### src/rtl/pipeline_controller.sv
// rtl/pipeline_controller.sv - stage-enable sequencer for the 5-stage MIPS pipeline
module pipeline_controller #(
    parameter int CNT_W        = 16,
    parameter int FLUSH_SLOTS  = 2,
    parameter int MEM_TIMEOUT  = 15,
    parameter int DRAIN_CYCLES = 3
) (
    input  logic             clk,
    input  logic             reset,
    input  logic             stall_in,
    input  logic             branch_taken,
    input  logic             imem_ready,
    input  logic             dmem_req,
    input  logic             dmem_ready,
    input  logic             halt_req,
    output logic             pc_en,
    output logic             ifid_en,
    output logic             ifid_flush,
    output logic             idex_bubble,
    output logic             exmem_en,
    output logic             mem_wait,
    output logic             mem_timeout,
    output logic             halted,
    output logic [CNT_W-1:0] stall_count
);

    typedef enum logic [2:0] {RUN, FLUSH, MEM_WAIT, DRAIN, HALT} state_t;

    localparam logic [2:0] SLOT_RELOAD = 3'(FLUSH_SLOTS - 1);
    localparam logic [2:0] DRAIN_LOAD  = 3'(DRAIN_CYCLES);
    localparam logic [7:0] WAIT_LIMIT  = 8'(MEM_TIMEOUT);

    state_t             state_q, state_d;
    logic [2:0]         slot_q, slot_d;
    logic [2:0]         drain_q, drain_d;
    logic [7:0]         wait_q, wait_d;
    logic               mem_timeout_q, mem_timeout_d;
    logic               halted_q, halted_d;
    logic [CNT_W-1:0]   stall_count_q, stall_count_d;
    logic               mem_freeze;

    assign mem_freeze = dmem_req && !dmem_ready;

    always_comb begin
        state_d       = state_q;
        slot_d        = slot_q;
        drain_d       = drain_q;
        wait_d        = wait_q;
        mem_timeout_d = mem_timeout_q;
        pc_en         = 1'b0;
        ifid_en       = 1'b0;
        ifid_flush    = 1'b0;
        idex_bubble   = 1'b0;
        exmem_en      = 1'b0;
        mem_wait      = 1'b0;

        case (state_q)
            RUN: begin
                pc_en    = 1'b1;
                ifid_en  = 1'b1;
                exmem_en = 1'b1;
                if (mem_freeze) begin
                    pc_en    = 1'b0;
                    ifid_en  = 1'b0;
                    exmem_en = 1'b0;
                    mem_wait = 1'b1;
                    state_d  = MEM_WAIT;
                    wait_d   = 8'd1;
                end else if (branch_taken) begin
                    // A concurrent hazard stall is dropped: its instruction is squashed.
                    ifid_flush  = 1'b1;
                    idex_bubble = 1'b1;
                    if (FLUSH_SLOTS > 1) begin
                        state_d = FLUSH;
                        slot_d  = SLOT_RELOAD;
                    end
                end else if (stall_in) begin
                    pc_en       = 1'b0;
                    ifid_en     = 1'b0;
                    idex_bubble = 1'b1;
                end else if (!imem_ready) begin
                    pc_en      = 1'b0;
                    ifid_flush = 1'b1;
                end else if (halt_req) begin
                    pc_en      = 1'b0;
                    ifid_flush = 1'b1;
                    state_d    = DRAIN;
                    drain_d    = DRAIN_LOAD;
                end
            end
            FLUSH: begin
                if (mem_freeze) begin
                    mem_wait = 1'b1;
                    state_d  = MEM_WAIT;
                    wait_d   = 8'd1;
                end else begin
                    pc_en      = 1'b1;
                    ifid_flush = 1'b1;
                    exmem_en   = 1'b1;
                    if (branch_taken) begin
                        idex_bubble = 1'b1;
                        slot_d      = SLOT_RELOAD;
                    end else if (slot_q <= 3'd1) begin
                        state_d = RUN;
                    end else begin
                        slot_d = slot_q - 3'd1;
                    end
                end
            end
            MEM_WAIT: begin
                if (dmem_ready) begin
                    pc_en    = 1'b1;
                    ifid_en  = 1'b1;
                    exmem_en = 1'b1;
                    state_d  = RUN;
                end else begin
                    mem_wait = 1'b1;
                    if (wait_q == WAIT_LIMIT) begin
                        mem_timeout_d = 1'b1;
                        state_d       = HALT;
                    end else begin
                        wait_d = wait_q + 8'd1;
                    end
                end
            end
            DRAIN: begin
                // A freeze while draining holds the drain count in place.
                if (mem_freeze) begin
                    mem_wait = 1'b1;
                end else begin
                    ifid_flush = 1'b1;
                    exmem_en   = 1'b1;
                    drain_d    = drain_q - 3'd1;
                    if (drain_q <= 3'd1) begin
                        state_d = HALT;
                    end
                end
            end
            HALT: begin
                ifid_flush = 1'b1;
            end
            default: begin
                state_d = RUN;
            end
        endcase

        halted_d      = halted_q || (state_d == HALT);
        stall_count_d = stall_count_q;
        if (!pc_en && state_q != HALT && stall_count_q != {CNT_W{1'b1}}) begin
            stall_count_d = stall_count_q + 1'b1;
        end
    end

    always_ff @(posedge clk) begin
        if (reset) begin
            state_q       <= RUN;
            slot_q        <= '0;
            drain_q       <= '0;
            wait_q        <= '0;
            mem_timeout_q <= 1'b0;
            halted_q      <= 1'b0;
            stall_count_q <= '0;
        end else begin
            state_q       <= state_d;
            slot_q        <= slot_d;
            drain_q       <= drain_d;
            wait_q        <= wait_d;
            mem_timeout_q <= mem_timeout_d;
            halted_q      <= halted_d;
            stall_count_q <= stall_count_d;
        end
    end

    assign mem_timeout = mem_timeout_q;
    assign halted      = halted_q;
    assign stall_count = stall_count_q;

endmodule

### config.mk
export PLATFORM = asap7
export DESIGN_NAME = pipeline_controller
export DESIGN_NICKNAME = d
export VERILOG_FILES = /design/src/rtl/pipeline_controller.sv
export SDC_FILE = /design/constraint.sdc
export NUM_CORES = 1
export LEC_CHECK = 0
export ABC_AREA = 0
export BUFFER_PORTS_ARGS = -buffer_cell BUFx2_ASAP7_75t_R
export CAP_MARGIN = 20
export CORE_UTILIZATION = 35
export CORNER = TC
export CTS_BUF_LIST = BUFx4_ASAP7_75t_R
export CTS_CLUSTER_DIAMETER = 5
export DETAILED_ROUTE_END_ITERATION = 10
export MAX_ROUTING_LAYER = M5
export PLACE_DENSITY = 0.61
export SYNTH_ARGS = -nofsm -noshare
export SYNTH_HDL_FRONTEND = slang
export SYNTH_SLANG_ARGS = --single-unit
### constraint.sdc
# times in ps, capacitances in fF
create_clock -name clk -period 410 [get_ports clk]
set_input_delay 0 -clock clk [delete_from_list [all_inputs] [get_ports clk]]
set_output_delay 0 -clock clk [all_outputs]
set_load 0.5 [all_outputs]
==> out/results.tsv, run 1 <==
stage	metric	value	unit
layout	FILL cells	414	
timing	Final Hold Slack	4.50	ps
clocking	CTS H-Tree Depth	2	
floorplanning	die width	11.1	µm
logic_synthesis	Post-synth ARST share	0	
power_and_ir_drop	total power	221	µW
route	vias per cell	6.31	
logic_synthesis	Avg Cell Area, Syn	0.124	µm²
clocking	Root Driver	BUFx4	
layout	Layout Nets	275	
floorplanning	io pins	32	
grt	first-pass GRT wire length	853	µm
layout	most common cell after layout, fill and taps aside	BUFx2	
layout	Diodes inserted	0	
worst_setup_path	number of buffers and inverters on the critical path	0	
worst_setup_path	required time of the worst setup path	455	ps
floorplanning	Die H	11.1	µm
worst_setup_path	max incr delay on CP	72	ps
status	run status	finished clean	
timing	RSZ-0062 raised after global routing	false	
grt	largest net degree at the start of global routing	21	
logic_synthesis	Synth cell types	29	
clocking	maximum clock path buffer count	2	
clocking	hold_buf cts	6	
clocking	post-CTS sizing	0	
layout	most frequent cells in the layout	BUFx2 (37), DFFHQNx1 (35), INVx1 (31)	
worst_setup_path	Critical-path top delay cell	OR3x1	
logic_synthesis	Mapped Nets	240	
floorplanning	core area	80.4	µm²
worst_setup_path	Worst Setup Start Kind	flip-flop	
route	M4 wire length	37	µm
logic_synthesis	Syn. warnings	1	
worst_setup_path	critical path's most frequent cell	OR3x1	
worst_setup_path	Crit Path Max Fanout	17	
floorplanning	Initial Utilization	0.358	
logic_synthesis	Post-Synthesis Cells	232	
clocking	clock transition at the registers of the reported paths	23	ps
worst_setup_path	cell family with most CP delay	simple AND/OR/NAND/NOR gates	
logic_synthesis	Top FF cell, synth	DFFHQNx1	
timing	final setup vio count	0	
flow_run	Max Cap Violations	0	
timing	Final Hold Fails	0	
timing	Worst Max-Slew Pin Slew	132	ps
route	DR pass1 iterations	2	
worst_setup_path	worst-path cell chain	OR4x1 -> OR3x1 -> NOR3x1 -> OR3x1 -> OR3x1 -> AND3x1	
timing	post-route worst setup slack	58.8	ps
grt	Overflow after GRT	0	
route	Final ANT Viol Nets	0	
clocking	postcts setup bufs	0	
route	initial drt markers	59	
layout	area delta synth->final	15.0	%
placed_design	pre-CTS setup slack	56.5	ps
route	DRC	0	
power_and_ir_drop	P_leak	0.0297	µW
placed_design	hpwl dp	381	µm
timing	Tmin final	351	ps
worst_setup_path	CP Class	reg -> reg	
timing	total negative slack	0	ps
route	total routed wirelength	496	µm
clocking	CTS tree	done	
grt	vias in the first global route	2025	
logic_synthesis	Mapped Area	28.7	µm²
logic_synthesis	Yosys reg bits	35	
placed_design	gp weighted congestion	0.520	
placed_design	port bufs	31	
timing	Worst slew margin	0.586	
timing	Slew Limit Fails	0	
clocking	worst skew pair latency	56	ps
worst_setup_path	Worst Setup End Kind	flip-flop	
clocking	Num CTS Buffers	5	
route	wl on M2	214	µm
worst_setup_path	CP arrival	396	ps
hold_path	min-delay worst type	in -> reg	
clocking	CTS sink cnt	35	
route	via count	2107	
floorplanning	num rows	33	
floorplanning	Die ar.	122	µm²
timing	Max Fclk	2.85	GHz
power_and_ir_drop	Max IR drop VDD	1860	µV
route	WL/cell	1.49	µm
timing	Post-Route Skew	3.41	ps
route	M3 wire len	230	µm
logic_synthesis	Seq/Total Area, Yosys	0.355	
power_and_ir_drop	pwr dens	6680	nW/µm²
timing	period utilisation layout	0.857	
grt	GRT Overall Usage	0.0677	
layout	layout cell share with drive strength beyond 1	0.369	
per-stage QoR:
stage | std cells | util | cell area, µm²
finish | 334 | 0.411 | 33.0
global route | 334 | 0.411 | 33.0
CTS | 334 | 0.411 | 33.0
detailed placement | 320 | 0.397 | 31.9
global placement | 320 | 0.397 | 31.9
floorplan | 232 | - | 28.7
kinds of logic after synthesis:
group	synth area share
AOI/OAI and AO/OA	0.248
buffers and inverters	0.0847
DFF	0.355
xor gates and xnor gates	0.0335
and+or+nand+nor	0.279
synth_stat cells (all sizes together), types with 9 or more instances:
cell     n  share of area
DFFHQN  35           0.36
INV     32          0.049
OR3     18          0.055
AND3    16          0.049
OA211   14          0.057
AND2    13          0.040
AO21    13          0.040
AOI21   12          0.049
OAI21   12          0.049
OA21    10          0.036
BUF      9          0.036
NAND2    9          0.029
NOR2     9          0.027
OR4      9          0.033
state kept, by name (all words and copies together), names as in the netlist:
register	count
wait_q	8
mem_timeout	1
state_q	3
halted	1
slot_q	3
drain_q	3
stall_count	16
metal layers:
metal  vias up  track usage  part of all wire
M1         868            -                 -
M2        1113        0.121              0.43
M3         104        0.101              0.46
M4          22       0.0181             0.075
M5           0       0.0137             0.028
M6           0            -                 0
M7           -            -                 0
path summary, 6_finish.rpt:
path             startpoint         endpoint  slack (ps)  depth (start not counted)
min                   reset        wait_q[0]           5                          5
max          stall_count[2]  stall_count[10]          59                          6
min reg2reg     mem_timeout      mem_timeout          54                          1
max reg2reg  stall_count[2]  stall_count[10]          59                          6
power breakdown:
part	switching [µW]	internal, µW
combinational	24.1	23.4
sequential	5.95	107
clock	35.9	24.3
worst reg2reg max path, stage by stage, from the launching register on:
cell and delay, ps:
DFFHQNx1 67, OR4x1 65, OR3x1 47, NOR3x1 22
OR3x1 73, OR3x1 42, AND3x1 26
final cells by class:
cell class,count,area (µm²),area share
Multi-Input combinational cell,156,16.1,0.487
Sequential cell,35,10.2,0.309
Timing Repair Buffer,37,2.70,0.0816
Tap cell,66,1.92,0.0583
Inverter,32,1.41,0.0428
Clock buffer,5,0.510,0.0154
Clock inverter,3,0.190,0.00574
(Power assumes the default switching activity.)
==> run 2: changes to the inputs <==
--- a/config.mk
+++ b/config.mk
@@ -8,6 +8,7 @@
 export ABC_AREA = 0
 export BUFFER_PORTS_ARGS = -buffer_cell BUFx2_ASAP7_75t_R
 export CAP_MARGIN = 20
+export CORE_ASPECT_RATIO = 0.8
 export CORE_UTILIZATION = 35
 export CORNER = TC
 export CTS_BUF_LIST = BUFx4_ASAP7_75t_R
==> out/results.tsv, run 2 (synthesis results as in run 1) <==
stage	metric	value	unit	change
route	wl on M2	221	µm	was 214 µm
power_and_ir_drop	clock power share	0.258		was 0.273
worst_setup_path	CP startpoint	state_q[2]		was stall_count[2]
worst_setup_path	CP arrival	389	ps	was 396 ps
worst_setup_path	Crit Path Max Fanout	17		unchanged
route	DRC	0		unchanged
power_and_ir_drop	Reg power frac	0.520		was 0.512
floorplanning	io pins	32		unchanged
placed_design	gp weighted congestion	0.573		was 0.520
grt	Overflow after GRT	0		unchanged
power_and_ir_drop	Sw Share	0.289		was 0.298
route	initial drt markers	59		unchanged
route	total routed wirelength	492	µm	was 496 µm
grt	vias in the first global route	1921		was 2025
placed_design	Post-Place Cells	314		was 320
route	vias per cell	6.18		was 6.31
route	M4 wire length	33	µm	was 37 µm
timing	Final Hold Fails	0		unchanged
clocking	Root Driver	BUFx4		unchanged
power_and_ir_drop	Logic pwr share	0.223		was 0.215
floorplanning	Die H	10.1	µm	was 11.1 µm
timing	period utilisation layout	0.845		was 0.857
timing	Slew Limit Fails	0		unchanged
timing	Post-Route Skew	4.08	ps	was 3.41 ps
worst_setup_path	required time of the worst setup path	452	ps	was 455 ps
timing	RSZ-0062 raised after global routing	false		unchanged
clocking	hold_buf cts	4		was 6
status	run status	finished clean		unchanged
floorplanning	die width	12.1	µm	was 11.1 µm
clocking	postcts setup bufs	0		unchanged
hold_path	Hold Path Origin	branch_taken		was reset
grt	largest net degree at the start of global routing	21		unchanged
power_and_ir_drop	P_leak	0.0299	µW	was 0.0297 µW
timing	total negative slack	0	ps	unchanged
grt	GRT Overall Usage	0.0676		was 0.0677
layout	Layout Nets	275		unchanged
timing	Worst Max-Slew Pin Slew	134	ps	was 132 ps
layout	FILL cells	407		was 414
timing	post-route worst setup slack	63.4	ps	was 58.8 ps
placed_design	hpwl dp	378	µm	was 381 µm
route	DR pass1 iterations	3		was 2
layout	Finished Layout Cells	325		was 334
flow_run	Max Cap Violations	0		unchanged
timing	final setup vio count	0		unchanged
worst_setup_path	CP Class	reg -> reg		unchanged
floorplanning	Initial Utilization	0.363		was 0.358
clocking	post-CTS sizing	0		unchanged
layout	Diodes inserted	0		unchanged
layout	area delta synth->final	14.0	%	was 15.0%
clocking	CTS sink cnt	35		unchanged
clocking	CTS H-Tree Depth	2		unchanged
timing	Worst slew margin	0.582		was 0.586
power_and_ir_drop	total power	217	µW	was 221 µW
power_and_ir_drop	pwr dens	6620	nW/µm²	was 6680 nW/µm²
route	max layer used	M5		unchanged
grt	first-pass GRT wire length	831	µm	was 853 µm
placed_design	pre-CTS setup slack	63.4	ps	was 56.5 ps
layout	layout cell share with drive strength beyond 1	0.367		was 0.369
floorplanning	core area	79.1	µm²	was 80.4 µm²
worst_setup_path	Worst Setup Start Kind	flip-flop		unchanged
worst_setup_path	Worst Setup End Kind	flip-flop		unchanged
clocking	maximum clock path buffer count	2		unchanged
floorplanning	Die ar.	123	µm²	was 122 µm²
route	WL/cell	1.51	µm	was 1.49 µm
placed_design	port bufs	31		unchanged
timing	Tmin final	347	ps	was 351 ps
layout	most frequent cells in the layout	DFFHQNx1 (35), BUFx2 (35), INVx1 (31)		was BUFx2 (37), DFFHQNx1 (35), INVx1 (31)
power_and_ir_drop	Internal Pwr Total	154	µW	was 155 µW
floorplanning	num rows	29		was 33
clocking	CTS tree	done		unchanged
timing	Max Fclk	2.89	GHz	was 2.85 GHz
clocking	worst skew pair latency	55	ps	was 56 ps
route	Final ANT Viol Nets	0		unchanged
clocking	Num CTS Buffers	5		unchanged
worst_setup_path	RR Startpoint	state_q[2]		was stall_count[2]
route	via count	2009		was 2107
clocking	clock transition at the registers of the reported paths	22	ps	was 23 ps
layout	max reg flops	16		unchanged
power_and_ir_drop	switching power	62.6	µW	was 65.9 µW
power_and_ir_drop	Max IR drop VDD	2090	µV	was 1860 µV
hold_path	min-delay worst type	in -> reg		unchanged
route	M3 wire len	213	µm	was 230 µm
==> run 2: cell count changes in the layout (fill, tap and decap cells not counted), sizes merged <==
cell  change
INV       -1
==> run 2: power groups by stage <==
stage	Sequential [µW]	Combinational, µW	Clock [µW]
2_1_floorplan	115	43.8	0
3_3_place_gp	117	47.6	0
3_5_place_dp	117	47.6	0
4_1_cts	113	48.5	56.9
5_1_grt	113	51.1	59.4
6_report	113	48.3	55.9
==> run 2: final timing paths <==
path,depth (start not counted),slack (ps),end
worst max register to register,6,63,stall_count[11]
worst max-delay path,6,63,stall_count[11]
worst min-delay path,4,1,slot_q[1]
worst min register to register,1,54,mem_timeout
==> run 2: cell type report <==
cell class / instances / area (µm²) / area share
multi-input cells: 156 / 16.1 / 0.491
repair buffers: 37 / 2.73 / 0.0832
clock buffers: 5 / 0.510 / 0.0156
inverters: 32 / 1.41 / 0.0432
well taps: 58 / 1.69 / 0.0516
clock inverters: 2 / 0.117 / 0.00356
flip-flops and latches: 35 / 10.2 / 0.312
==> run 2: worst max-delay path, cell delays in order (launching register included) <==
cell,delay (ps)
DFFHQNx1,84
INVx1,34
AND3x1,30
OR3x1,42
OR3x1,79
OR3x1,48
AOI21x1,14
==> run 2: stage by stage <==
| stage | hold WS, ps | utilization | cell area (µm²) |
|---|---|---|---|
| finish | 1.32 | 0.414 | 32.8 |
| global route | 4.59 | 0.414 | 32.8 |
| CTS | 0.477 | 0.414 | 32.8 |
| detailed placement | 31.7 | 0.403 | 31.8 |
| global placement | 32.5 | 0.403 | 31.8 |
| floorplan | 18.5 | - | 28.7 |
==> run 2: layer usage <==
| metal | vias up | track usage |
|---|---|---|
| M7 | - | - |
| M6 | 0 | - |
| M5 | 0 | 0.0202 |
| M4 | 27 | 0.0175 |
| M3 | 78 | 0.0921 |
| M2 | 1037 | 0.125 |
| M1 | 867 | - |
==> run 3: changes to the inputs <==
--- a/config.mk
+++ b/config.mk
@@ -5,7 +5,7 @@
 export SDC_FILE = /design/constraint.sdc
 export NUM_CORES = 1
 export LEC_CHECK = 0
-export ABC_AREA = 0
+export ABC_AREA = 1
 export BUFFER_PORTS_ARGS = -buffer_cell BUFx2_ASAP7_75t_R
 export CAP_MARGIN = 20
 export CORE_ASPECT_RATIO = 0.8
@@ -15,7 +15,7 @@
 export CTS_CLUSTER_DIAMETER = 5
 export DETAILED_ROUTE_END_ITERATION = 10
 export MAX_ROUTING_LAYER = M5
-export PLACE_DENSITY = 0.61
+export PLACE_DENSITY = 0.6
 export SYNTH_ARGS = -nofsm -noshare
 export SYNTH_HDL_FRONTEND = slang
 export SYNTH_SLANG_ARGS = --single-unit
==> constraint.sdc (replaced) <==
# times in ps, capacitances in fF
create_clock -name clk -period 340 [get_ports clk]
set_input_delay 0 -clock clk [delete_from_list [all_inputs] [get_ports clk]]
set_output_delay 0 -clock clk [all_outputs]
set_load 0.5 [all_outputs]
==> out/results.tsv, run 3 <==
stage	metric	value	unit	change
status	run status	finished clean		unchanged
grt	largest net degree at the start of global routing	23		was 21
timing	total negative slack	0	ps	unchanged
placed_design	gp weighted congestion	0.535		was 0.573
worst_setup_path	R2R depth	8		was 6
logic_synthesis	Avg Cell Area, Syn	0.122	µm²	was 0.124 µm²
layout	most frequent cells in the layout	INVx1 (39), NAND2x1 (36), BUFx2 (36)		was DFFHQNx1 (35), BUFx2 (35), INVx1 (31)
hold_path	Hold Path Origin	dmem_ready		was branch_taken
floorplanning	Die H	11.0	µm	was 10.1 µm
power_and_ir_drop	P_leak	0.0350	µW	was 0.0299 µW
route	vias per cell	6.09		was 6.18
worst_setup_path	max incr delay on CP	73	ps	was 84 ps
worst_setup_path	RR Startpoint	stall_count[0]		was state_q[2]
logic_synthesis	Synth cell types	35		was 29
logic_synthesis	Top FF cell, synth	DFFHQNx1		unchanged
flow_run	Max Cap Violations	0		unchanged
power_and_ir_drop	pwr dens	7500	nW/µm²	was 6620 nW/µm²
grt	Overflow after GRT	0		unchanged
worst_setup_path	critical path's most frequent cell	NOR2x2		was OR3x1
clocking	worst skew pair latency	56	ps	was 55 ps
logic_synthesis	Mapped Area	35.6	µm²	was 28.7 µm²
worst_setup_path	CP Class	reg -> reg		unchanged
floorplanning	Initial Utilization	0.356		was 0.363
power_and_ir_drop	switching power	104	µW	was 62.6 µW
clocking	CTS sink cnt	35		unchanged
worst_setup_path	Critical-path top delay cell	DFFHQNx1		unchanged
timing	Worst slew margin	0.691		was 0.582
hold_path	worst hold stages	5		was 4
logic_synthesis	Seq/Total Area, Yosys	0.287		was 0.355
grt	vias in the first global route	2370		was 1921
timing	Final Hold Fails	0		unchanged
layout	max reg flops	16		unchanged
clocking	Num CTS Buffers	5		unchanged
logic_synthesis	Yosys reg bits	35		unchanged
logic_synthesis	Synth top area share	0.287		was 0.355
power_and_ir_drop	Max IR drop VDD	3900	µV	was 2090 µV
timing	Tmin final	310	ps	was 347 ps
layout	Finished Layout Cells	401		was 325
worst_setup_path	number of buffers and inverters on the critical path	0		was 1
clocking	CTS tree	done		unchanged
route	DR pass1 iterations	3		unchanged
power_and_ir_drop	clock power share	0.249		was 0.258
logic_synthesis	most common cell in the netlist	INVx1		was DFFHQNx1
route	initial drt markers	59		unchanged
route	Final ANT Viol Nets	0		unchanged
layout	most common cell after layout, fill and taps aside	INVx1		
logic_synthesis	Post-synth ARST share	0		unchanged
floorplanning	io pins	32		unchanged
placed_design	port bufs	31		unchanged
worst_setup_path	cell family with most CP delay	simple AND/OR/NAND/NOR gates		unchanged
power_and_ir_drop	Sw Share	0.343		was 0.289
layout	layout cell share with drive strength beyond 1	0.313		was 0.367
floorplanning	Die ar.	146	µm²	was 123 µm²
worst_setup_path	critical path depth in cells	8		was 6
timing	Post-Route Skew	2.90	ps	was 4.08 ps
worst_setup_path	Worst Setup End Kind	flip-flop		unchanged
logic_synthesis	Mapped Nets	301		was 240
floorplanning	num rows	33		was 29
route	WL/cell	1.51	µm	about the same
layout	Layout Nets	342		was 275
route	total routed wirelength	604	µm	was 492 µm
placed_design	pre-CTS setup slack	28.6	ps	was 63.4 ps
worst_setup_path	CP startpoint	stall_count[0]		was state_q[2]
clocking	Root Driver	BUFx4		unchanged
route	DRC	0		unchanged
placed_design	placed inst area	39.5	µm²	was 31.8 µm²
layout	design area	40.6	µm²	was 32.8 µm²
placed_design	hpwl dp	477	µm	was 378 µm
layout	FILL cells	507		was 407
timing	post-route worst setup slack	30.3	ps	was 63.4 ps
timing	RSZ-0062 raised after global routing	false		unchanged
worst_setup_path	Crit Path Max Fanout	13		was 17
timing	Slew Limit Fails	0		unchanged
worst_setup_path	Worst Setup Start Kind	flip-flop		unchanged
floorplanning	die width	13.3	µm	was 12.1 µm
logic_synthesis	Synth area leaders	DFFHQNx1 (29%), NAND2x1 (8.8%), NOR2x1 (8.6%)		was DFFHQNx1 (36%), OA211x2 (5.7%), OR3x1 (5.5%)
clocking	clock transition at the registers of the reported paths	22	ps	about the same
timing	Max Fclk	3.23	GHz	was 2.89 GHz
worst_setup_path	worst-path cell chain	NOR2x2 -> NAND2x2 -> NOR2x2 -> NAND3x2 -> NOR3x2 -> NOR2x2 -> NAND2x1 -> AOI21x1		was INVx1 -> AND3x1 -> OR3x1 -> OR3x1 -> OR3x1 -> AOI21x1
floorplanning	core area	100	µm²	was 79.1 µm²
clocking	CTS H-Tree Depth	2		unchanged
grt	first-pass GRT wire length	1040	µm	was 831 µm
layout	Diodes inserted	0		unchanged
grt	GRT Overall Usage	0.0702		was 0.0676
logic_synthesis	Post-Synthesis Cells	293		was 232
timing	period utilisation layout	0.911		was 0.845
layout	area delta synth->final	14.0	%	about the same
logic_synthesis	most instantiated cells after synthesis	INVx1 (39), NAND2x1 (36), DFFHQNx1 (35), NOR2x1 (35), AOI21x1 (26)		was DFFHQNx1 (35), INVx1 (31), OR3x1 (18)
power_and_ir_drop	Logic pwr share	0.293		was 0.223
route	via count	2442		was 2009
logic_synthesis	Syn. warnings	1		unchanged
power_and_ir_drop	Reg power frac	0.458		was 0.520
worst_setup_path	required time of the worst setup path	382	ps	was 452 ps
timing	Worst Max-Slew Pin Slew	99.0	ps	was 134 ps
hold_path	min-delay worst type	in -> reg		unchanged
worst_setup_path	CP arrival	351	ps	was 389 ps
timing	final setup vio count	0		unchanged
placed_design	Post-Place Cells	388		was 314
clocking	post-CTS sizing	0		unchanged
logic_synthesis	post-synth top area cell	DFFHQNx1		unchanged
power_and_ir_drop	Internal Pwr Total	200	µW	was 154 µW
clocking	maximum clock path buffer count	2		unchanged
[run 3: worst min-delay path, stage by stage]
cell	delay, ps
BUFx2	17
INVx2	12
AND2x4	23
AOI211x1	17
AOI21x1	10
[run 3: final cells by class]
cell class | count | area (µm²) | area share
clock buffers | 6 | 0.612 | 0.0151
inverters | 43 | 1.95 | 0.0481
clock inverters | 2 | 0.117 | 0.00287
flip-flops and latches | 35 | 10.2 | 0.251
multi-input cells | 208 | 22.7 | 0.558
repair buffers | 41 | 3.12 | 0.0768
well taps | 66 | 1.92 | 0.0474
[run 3: logic make-up (layout without fill, tap and decap cells)]
family / after synthesis / in the layout / share of synthesized area
compound gates: 82 / 82 / 0.258
xor+xnor: 13 / 13 / 0.0585
simple gates: 113 / 113 / 0.320
buf+inv: 50 / 92 / 0.0770
flops: 35 / 35 / 0.287
[run 3: power groups by stage]
| stage | logic, µW | clock network [µW] | registers (µW) |
|---|---|---|---|
| after detailed placement | 88.5 | 0 | 145 |
| after floorplan | 76.7 | 0 | 143 |
| after global placement | 88.5 | 0 | 145 |
| after global routing | 94.5 | 81.0 | 140 |
| after CTS | 90.1 | 77.4 | 140 |
| final | 89.2 | 75.8 | 140 |
[run 3: per-layer routing]
metal | routed length [µm] | GRT usage
M4 | 35 | 0.0186
M7 | 0 | -
M3 | 280 | 0.100
M5 | 21 | 0.0187
M6 | 0 | -
M2 | 266 | 0.126
[run 3: timing repair]
| item | 4_1_cts | 5_1_grt |
|---|---|---|
| hold endpoints to repair | 6 | 0 |
| setup buffers | 0 | 0 |
| hold buffers | 5 | 0 |
| endpoints found under the setup margin | 0 | 0 |
[run 3: worst paths after layout]
check,slack [ps],endpoint
worst max-delay path,30,stall_count[9]
worst min-delay path,9,state_q[1]
worst max register to register,30,stall_count[9]
worst min register to register,55,halted
[run 3: metrics by stage]
stage	hold slack, ps	utilization	power [µW]
after floorplan	14.7	-	220
after detailed placement	45.1	0.395	233
final	8.94	0.406	305
after global placement	46.1	0.395	233
after CTS	8.13	0.406	307
after global routing	10.9	0.406	316
